[src/rtl/mult_pkg.sv]
// Shared widths, sync bundle and sum-width helper for the mult_v2 pixel multiplier.
package mult_pkg;
  localparam int DEF_COE_WIDTH   = 16;
  localparam int DEF_COE_FRAC    = 10;
  localparam int DEF_COE_COUNT   = 3;
  localparam int DEF_PIXEL_WIDTH = 12;
  // wide enough for a per-pixel saturated lane count with up to 8 channels
  localparam int SATN_W          = 4;

  typedef struct packed {
    logic de;
    logic hs;
    logic vs;
  } sync_t;

  function automatic int sum_width(input int pw, input int cw, input int cnt);
    return pw + cw + $clog2(cnt);
  endfunction
endpackage

[src/rtl/mult_v2_lane.sv]
// One channel: register inputs, multiply, round half up, saturate.
// The product is exported so the top can build the weighted sum.
module mult_v2_lane
  import mult_pkg::*;
#(
  parameter int PIXEL_WIDTH = DEF_PIXEL_WIDTH,
  parameter int COE_WIDTH   = DEF_COE_WIDTH,
  parameter int COE_FRAC    = DEF_COE_FRAC
) (
  input  logic                             clk,
  input  logic                             rst,
  input  logic [PIXEL_WIDTH-1:0]           di_i,
  input  logic [COE_WIDTH-1:0]             coe_i,
  output logic [PIXEL_WIDTH+COE_WIDTH-1:0] prod_o,
  output logic [PIXEL_WIDTH-1:0]           res_o,
  output logic                             sat_o
);
  localparam int PRW = PIXEL_WIDTH + COE_WIDTH;
  localparam int RW  = PRW + 1 - COE_FRAC;
  localparam logic [PRW:0] HALF = {{PRW{1'b0}}, 1'b1} << (COE_FRAC - 1);

  logic [PIXEL_WIDTH-1:0] di_q, di_d;
  logic [COE_WIDTH-1:0]   coe_q, coe_d;
  logic [PRW-1:0]         prod_q, prod_d;
  logic [RW-1:0]          rnd_q, rnd_d;
  logic [PRW:0]           rnd_full;

  always_comb begin
    di_d     = di_i;
    coe_d    = coe_i;
    prod_d   = PRW'(di_q) * PRW'(coe_q);
    rnd_full = {1'b0, prod_q} + HALF;
    rnd_d    = rnd_full[PRW:COE_FRAC];
  end

  always_ff @(posedge clk or posedge rst) begin
    if (rst) begin
      di_q   <= '0;
      coe_q  <= '0;
      prod_q <= '0;
      rnd_q  <= '0;
    end else begin
      di_q   <= di_d;
      coe_q  <= coe_d;
      prod_q <= prod_d;
      rnd_q  <= rnd_d;
    end
  end

  assign prod_o = prod_q;
  assign sat_o  = |rnd_q[RW-1:PIXEL_WIDTH];
  assign res_o  = sat_o ? {PIXEL_WIDTH{1'b1}} : rnd_q[PIXEL_WIDTH-1:0];
endmodule

[src/rtl/mult_v2.sv]
// Per-channel scale / weighted-sum pixel multiplier, fixed 4-clock latency,
// frame-synchronous coefficient update and per-frame saturation count.
module mult_v2
  import mult_pkg::*;
#(
  parameter int COE_WIDTH   = DEF_COE_WIDTH,
  parameter int COE_FRAC    = DEF_COE_FRAC,
  parameter int COE_COUNT   = DEF_COE_COUNT,
  parameter int PIXEL_WIDTH = DEF_PIXEL_WIDTH
) (
  input  logic                             clk,
  input  logic                             rst,
  input  logic [COE_COUNT*COE_WIDTH-1:0]   coe_i,
  input  logic                             mode_i,
  input  logic [COE_COUNT*PIXEL_WIDTH-1:0] di_i,
  input  logic                             de_i,
  input  logic                             hs_i,
  input  logic                             vs_i,
  output logic [COE_COUNT*PIXEL_WIDTH-1:0] do_o,
  output logic                             de_o,
  output logic                             hs_o,
  output logic                             vs_o,
  output logic [15:0]                      sat_cnt_o
);
  localparam int PRW = PIXEL_WIDTH + COE_WIDTH;
  localparam int SW  = sum_width(PIXEL_WIDTH, COE_WIDTH, COE_COUNT);
  localparam int SRW = SW + 1 - COE_FRAC;
  localparam logic [SW:0] HALF = {{SW{1'b0}}, 1'b1} << (COE_FRAC - 1);
  localparam logic [COE_WIDTH-1:0] ONE = {{(COE_WIDTH-1){1'b0}}, 1'b1} << COE_FRAC;

  logic [COE_COUNT*COE_WIDTH-1:0]   coe_act_q, coe_act_d;
  logic                             mode_act_q, mode_act_d;
  logic                             vs_prev_q, vs_prev_d;
  logic                             armed_q, armed_d;
  logic [2:0]                       mode_q, mode_d;
  sync_t [3:0]                      sync_q, sync_d;
  logic [SRW-1:0]                   sum_rnd_q, sum_rnd_d;
  logic [COE_COUNT*PIXEL_WIDTH-1:0] do_q, do_d;
  logic [SATN_W-1:0]                sat_n_q, sat_n_d;
  logic [15:0]                      cnt_q, cnt_d;
  logic [15:0]                      sat_cnt_q, sat_cnt_d;

  logic [COE_COUNT-1:0][PRW-1:0]         prod;
  logic [COE_COUNT-1:0][PIXEL_WIDTH-1:0] res;
  logic [COE_COUNT-1:0]                  lane_sat;
  logic                                  frame_start, vs_fall, sum_sat;
  logic [SW:0]                           sum;
  logic [16:0]                           acc;
  logic [15:0]                           acc_sat;

  // coe_act_q enters each lane's stage 1 with the pixel, so a capture only
  // affects pixels sampled after the frame-start cycle.
  for (genvar g = 0; g < COE_COUNT; g++) begin : g_lane
    mult_v2_lane #(
      .PIXEL_WIDTH(PIXEL_WIDTH),
      .COE_WIDTH  (COE_WIDTH),
      .COE_FRAC   (COE_FRAC)
    ) u_lane (
      .clk   (clk),
      .rst   (rst),
      .di_i  (di_i[g*PIXEL_WIDTH +: PIXEL_WIDTH]),
      .coe_i (coe_act_q[g*COE_WIDTH +: COE_WIDTH]),
      .prod_o(prod[g]),
      .res_o (res[g]),
      .sat_o (lane_sat[g])
    );
  end

  // armed_q blocks a frame start until vs_i has been seen low since reset
  assign frame_start = vs_i & ~vs_prev_q & armed_q;
  assign vs_fall     = sync_q[3].vs & ~sync_q[2].vs;

  always_comb begin
    coe_act_d  = coe_act_q;
    mode_act_d = mode_act_q;
    if (frame_start) begin
      coe_act_d  = coe_i;
      mode_act_d = mode_i;
    end
    vs_prev_d = vs_i;
    armed_d   = armed_q | ~vs_i;
    mode_d    = {mode_q[1:0], mode_act_q};
    sync_d    = {sync_q[2:0], de_i, hs_i, vs_i};

    sum = '0;
    for (int n = 0; n < COE_COUNT; n++) sum = sum + (SW+1)'(prod[n]);
    sum       = sum + HALF;
    sum_rnd_d = sum[SW:COE_FRAC];

    do_d    = '0;
    sat_n_d = '0;
    sum_sat = |sum_rnd_q[SRW-1:PIXEL_WIDTH];
    if (mode_q[2]) begin
      do_d[PIXEL_WIDTH-1:0] = sum_sat ? {PIXEL_WIDTH{1'b1}} : sum_rnd_q[PIXEL_WIDTH-1:0];
      sat_n_d               = SATN_W'(sum_sat);
    end else begin
      for (int n = 0; n < COE_COUNT; n++) begin
        do_d[n*PIXEL_WIDTH +: PIXEL_WIDTH] = res[n];
        sat_n_d = sat_n_d + SATN_W'(lane_sat[n]);
      end
    end

    // the output in flight when vs_o drops belongs to the finished frame
    acc       = {1'b0, cnt_q} + 17'(sync_q[3].de ? sat_n_q : '0);
    acc_sat   = acc[16] ? 16'hFFFF : acc[15:0];
    cnt_d     = acc_sat;
    sat_cnt_d = sat_cnt_q;
    if (vs_fall) begin
      sat_cnt_d = acc_sat;
      cnt_d     = '0;
    end
  end

  always_ff @(posedge clk or posedge rst) begin
    if (rst) begin
      coe_act_q  <= {COE_COUNT{ONE}};
      mode_act_q <= 1'b0;
      vs_prev_q  <= 1'b0;
      armed_q    <= 1'b0;
      mode_q     <= '0;
      sync_q     <= '0;
      sum_rnd_q  <= '0;
      do_q       <= '0;
      sat_n_q    <= '0;
      cnt_q      <= '0;
      sat_cnt_q  <= '0;
    end else begin
      coe_act_q  <= coe_act_d;
      mode_act_q <= mode_act_d;
      vs_prev_q  <= vs_prev_d;
      armed_q    <= armed_d;
      mode_q     <= mode_d;
      sync_q     <= sync_d;
      sum_rnd_q  <= sum_rnd_d;
      do_q       <= do_d;
      sat_n_q    <= sat_n_d;
      cnt_q      <= cnt_d;
      sat_cnt_q  <= sat_cnt_d;
    end
  end

  assign do_o      = do_q;
  assign de_o      = sync_q[3].de;
  assign hs_o      = sync_q[3].hs;
  assign vs_o      = sync_q[3].vs;
  assign sat_cnt_o = sat_cnt_q;
endmodule

[config.mk]
export PLATFORM = ihp-sg13g2
export DESIGN_NAME = mult_v2
export DESIGN_NICKNAME = d
export VERILOG_FILES = /design/src/rtl/mult_pkg.sv /design/src/rtl/mult_v2_lane.sv /design/src/rtl/mult_v2.sv
export SDC_FILE = /design/constraint.sdc
export NUM_CORES = 2
export LEC_CHECK = 0
export BUFFER_PORTS_ARGS = -buffer_cell sg13g2_buf_2
export CORE_AREA = 20 20 414 417
export CTS_BUF_LIST = sg13g2_buf_4 sg13g2_buf_8
export DETAILED_ROUTE_END_ITERATION = 8
export DIE_AREA = 0 0 434 437
export SLEW_MARGIN = 40
export SYNTH_ARGS = -nofsm -noshare
export SYNTH_HDL_FRONTEND = slang
export SYNTH_SLANG_ARGS = --single-unit
[constraint.sdc]
create_clock -name clk -period 20 [get_ports clk]
set_input_delay 1 -clock clk [delete_from_list [all_inputs] [get_ports clk]]
set_output_delay 1 -clock clk [all_outputs]
set_load 0.01 [all_outputs]
Word-level counts from Yosys, hierarchy flattened:

Cells that the tools add are included.

* $add $sub $neg: 9
* $mul: 3
* muxes and demuxes: 10
* bitwise operators: 7
* reduce and logical (&&, ||, !) cells: 4

Operators with widths (count)
* $add 28x10->29 const B: 3
* $mul 12x16->28: 3
* $mux 12: 5
* $mux 16: 2
* $add 30x10->31 const B: 1
* $add 29x28->30: 1
* $add 28x28->29: 1
* $mux 24: 1
* $reduce_or 7->1: 3
* $add 16x4->17: 1
* $reduce_or 9->1: 1
* $mux 4: 1
* $add 2x1->3: 1
* $and 1x1->1: 3
* $mux 3: 1
* $not 1->1: 3
* $add 1x1->2: 1
* $or 1x1->1: 1

* flip-flop bits (word level): 383
* input bits: 90
* output and inout bits: 55
* word-level logic and storage cells: 66

Logic depth before layout (Yosys ltp):

* depth in word-level cells: 4
* mapped depth: 34
* depth with buffers taken out: 25

Cells and area by module:

A second synthesis with hierarchy kept.

* cell total of the unflattened synthesis: 5518
* area total of the unflattened synthesis: 72167.4 um^2

By module, submodules not included
* mult_v2_lane: instances 3, cells an instance 1561, area an instance 19142.1 um^2, seq. area each 3674.2 um^2
* mult_v2: instances 1, cells an instance 835, area an instance 14741.1 um^2, seq. area each 7593.3 um^2

Worst setup path after synthesis:

No wires, ideal clock.

* kind: register to register
* start: register g_lane[2].u_lane.di_q[6]
* end: register g_lane[2].u_lane.prod_q[26]
* library setup time: 125 ps
* arrival time: 3567 ps
* data required time: 19875 ps
* setup slack: 16308 ps
* stages on the path, launching flop included: 34
* buffers on the path: 8
* period minus slack after synthesis: 3692 ps
* cells stage by stage: dfrbpq_1 buf_4 nand2_1 buf_8 or2_1 buf_1 xnor2_1 xor2_1 xnor2_1 a22oi_1 buf_2 nor3_1 and4_1 buf_1 nor4_2 nor4_2 buf_8 a221oi_1 a221oi_1 o21ai_1 a21o_1 buf_4 a221oi_1 nor3_2 nand2b_2 a21oi_2 a21o_2 a21oi_2 or2_1 buf_4 o21ai_1 a21oi_2 nor2_2 xnor2_1

* longest elaborated chain between the ends: 1

RTL lines
* start: declaration: line mult_v2_lane.sv:22 `logic [PIXEL_WIDTH-1:0] di_q, di_d;`
* start signal: assignment: line mult_v2_lane.sv:43 `di_q <= di_d;`
* $mul 12x16->28: line mult_v2_lane.sv:31 `prod_d = PRW'(di_q) * PRW'(coe_q);`
* via g_lane[2].u_lane.prod_d[26]: line mult_v2_lane.sv:24 `logic [PRW-1:0] prod_q, prod_d;`
* end signal: assignment: line mult_v2_lane.sv:45 `prod_q <= prod_d;`
* end: declaration: line mult_v2_lane.sv:24

The timed path passes the listed nets, and every way through them passes these cells.
A chain may end at the register's enable or synchronous reset.

Worst setup path after layout:

* start: register g_lane[2].u_lane.coe_q[0]
* end: register g_lane[2].u_lane.prod_q[27]

* longest elaborated chain between the ends: 1

RTL lines
* start: declaration: line mult_v2_lane.sv:23 `logic [COE_WIDTH-1:0] coe_q, coe_d;`
* start signal: assignment: line mult_v2_lane.sv:44 `coe_q <= coe_d;`
* $mul 12x16->28: line mult_v2_lane.sv:31
* via g_lane[2].u_lane.prod_d[27]: line mult_v2_lane.sv:24

The timed path passes the listed nets, and every way through them passes these cells.

==> reports/metrics.yaml <==
yosys_warnings: 1
cts_tree: "done"
grt_pass1_vias: 31465
grt_overflow: 0
num_vias: 32509
synthSimpleGateAreaFrac: 0.2472
hp-class: "reg -> reg"
ff2ff_setup_slack_ns: 15.51
required_ns: 20.23
rsz0062_at_grt: "no"
drv_slew: 0
arrival_ns: 4.73
dr.pass1.iters: 5
min_to: "sync_d[8]"
slew_headroom: 0.6006
synth-xor-area-share: 0.2340
cts_setup_buffers: 0
clkTransAtPathRegs_ns: 0.04
yosysSeqAreaShare: 0.2689
synth_comb_area_leader: "simple AND/OR/NAND/NOR gates"
vias_per_cell: 6.076
fin_crit_ns: 4.493
initial_core_util: 0.4474
netlist_area_um2: 69220
drive_above_1_share: 0.04356
setup_viol: 0
hold_buffers: 0
r2r-start: "g_lane[2].u_lane.coe_q[0]"
routed_wirelength_mm: 122.5
dp_slack_ns: 15.55
status: "completed"
cts_resized: 0
finClkSkew_ns: 0.04614
critPathMaxFanout: 8
r2r-end: "g_lane[2].u_lane.prod_o[27]"
worstRegToRegCells: 27
taps: 0
clockBufferDepth: 3
setup_ws_ns: 15.51
rows: 104
final_antenna_net_count: 0
crit_start: "g_lane[2].u_lane.coe_q[0]"
clockRootBuffer: "buf_8"
syn-num-nets: 5441
dieArea_um2: 189700
drv_cap: 0
synth_cell_types: 37
worstSetupEndpointType: "register"
grt_pass1_wl_mm: 194.3
antenna_found_initial: 2
fin_nets: 5426
drtIter0Drc: 1565
hpwl_mm: 100.4
portBuffers: 144
cts_inserted_buffers: 58
ioPinCount: 145
hold_viol: 0
tns_ns: 0
insertion_delay_ns: 0.36
final_util: 0.4462
cts.sink_count: 380
drv_fanout: 0
synth_cells: 5351
hold_path_depth: 0
criticalPathCategory: "reg -> reg"
synth.avg_cell_area_um2: 12.94
grt_max_degree: 9
clock.fmax_mhz: 222.6
muxShareOfSynthArea: 0.01625
drc: 0
die_w_um: 434
timing.final.crit_share: 0.2247
core_area_um2: 154700
die_h_um: 437
synth_compound_area_frac: 0.1446
gp_congestion: 0.4852
area_growth_pct: -0.2752
crit_path_start_kind: "register"
worstHoldStart: "sync_d[5]"
ys_ff_latch: 380
avgRoutedWirePerCell_um: 22.90
h-tree-depth: 3
tightest_slew_ns: 1.001
track_usage: 0.08187
-- cells in the final DEF (no fill, tap or decap) --
| cell type | instances |
|---|---|
| nand2_1 | 923 |
| xnor2_1 | 847 |
| o21ai_1 | 473 |
| nor2_1 | 382 |
| dfrbpq_1 | 380 |
| buf_1 | 284 |
| a21oi_1 | 283 |
| xor2_1 | 269 |
| inv_1 | 189 |
| and2_1 | 180 |
| or2_1 | 161 |
| buf_2 | 144 |
| a22oi_1 | 107 |
| a21o_1 | 88 |
| nand2b_1 | 87 |
| nand3_1 | 82 |
| nand4_1 | 81 |
| nor2b_1 | 67 |
| buf_8 | 66 |
| mux2_1 | 62 |
| a221oi_1 | 52 |
| nor3_1 | 42 |
| and3_1 | 19 |
| nand3b_1 | 17 |
| nor4_1 | 16 |
| or3_1 | 14 |
| and4_1 | 9 |
| a21oi_2 | 7 |
| nand2_2 | 6 |
| nor2_2 | 3 |
| nor4_2 | 2 |
| or4_1 | 2 |
| inv_2 | 2 |
| antennanp | 1 |
| nor3_2 | 1 |
| nand2b_2 | 1 |
| a21o_2 | 1 |
-- cell families (layout without fill, tap and decap cells) --
logic type | count (synthesis) | count (layout)
buffers and inverters | 687 | 685
xor gates and xnor gates | 1116 | 1116
and+or+nand+nor | 2095 | 2095
AOI/OAI and AO/OA | 1011 | 1011
other | 0 | 1
muxes | 62 | 62
DFF | 380 | 380
-- cell type report --
type                            count  area [um2]
Clock buffer                       66        1557
Timing Repair Buffer              428        3368
Antenna cell                        1       5.443
Inverter                          184        1002
Clock inverter                      7       41.73
Fill cell                        9592       85700
Multi-Input combinational cell   4284       44450
Sequential cell                   380       18620
-- metal layers --
metal	routed length, um	GRT usage
Metal2	66480	0.2029
Metal3	52950	0.1315
Metal4	3057	0.0001327
Metal5	39	0
-- synth_stat cells, drive strengths merged --
cell type  count  area, um2
a221oi        52      754.8
xnor2        847      12290
xor2         269       3905
or2          161       1461
nand2        929       6764
nor2         385       2805
mux2          62       1125
and3          19      241.3
buf          503       5162
o21ai        473       4291
inv          184       1002
nor2b         67      607.8
nand3         82      743.9
dfrbpq       380      18620
a21o          89       1132
or3           14      177.8
a21oi        290       2669
nand3b        17      215.9
nor4          18      217.7
nand4         81      881.8
or4            2      29.03
a22oi        107       1161
nand2b        88      803.8
and2         180       1633
nor3          43      397.4
and4           9      130.6
-- worst max-delay path by stage --
stage	endpoint	slack, ns	cells past startpoint
floorplan	armed_q	12.40	1
global placement	g_lane[1].u_lane.prod_o[26]	15.67	27
detailed placement	g_lane[2].u_lane.prod_o[27]	15.55	27
CTS	g_lane[2].u_lane.prod_o[26]	15.49	27
global route	g_lane[1].u_lane.prod_o[26]	15.01	25
finish	g_lane[2].u_lane.prod_o[27]	15.51	27
-- metrics by stage --
stage / cell area [um2] / std cells / hold WS [ns]
after global routing: 69030 / 5349 / 0.1823
after detailed placement: 67430 / 5276 / 0.1860
after CTS: 69030 / 5349 / 0.1948
final: 69030 / 5350 / 0.1935
after floorplan: 69220 / 5351 / 0.1836
after global placement: 67430 / 5276 / 0.1847
-- critical path, cell delays in order, from the launching register on --
cell      delay (ns)
dfrbpq_1        0.18
buf_1           0.17
buf_1           0.19
a22oi_1         0.09
o21ai_1         0.18
xnor2_1         0.14
xnor2_1         0.20
xnor2_1         0.30
nand4_1         0.16
and4_1          0.15
a221oi_1        0.31
nor4_1          0.14
nor4_2          0.29
a221oi_1        0.17
a221oi_1        0.26
o21ai_1         0.10
a21o_1          0.15
a221oi_1        0.21
nor3_2          0.09
nand2b_2        0.14
a21oi_2         0.07
a21o_2          0.09
a21oi_2         0.03
or2_1           0.16
o21ai_1         0.13
a21oi_2         0.10
o21ai_1         0.11
o21ai_1         0.06
-- registers in the layout, indices dropped and copies added, names as in the netlist, 2 cells and up --
| signal | count |
|---|---|
| g_lane.u_lane.coe_q | 48 |
| mode_q | 3 |
| sat_cnt_o | 16 |
| coe_act_q | 48 |
| g_lane.u_lane.prod_o | 84 |
| do_o | 36 |
| cnt_q | 16 |
| sum_rnd_q | 20 |
| g_lane.u_lane.rnd_q | 57 |
| sync_d | 9 |
| sat_n_q | 2 |
| g_lane.u_lane.di_q | 36 |
Power is not shown: default switching activity piles up to over one toggle a cycle in this logic, so the estimate is an artifact.
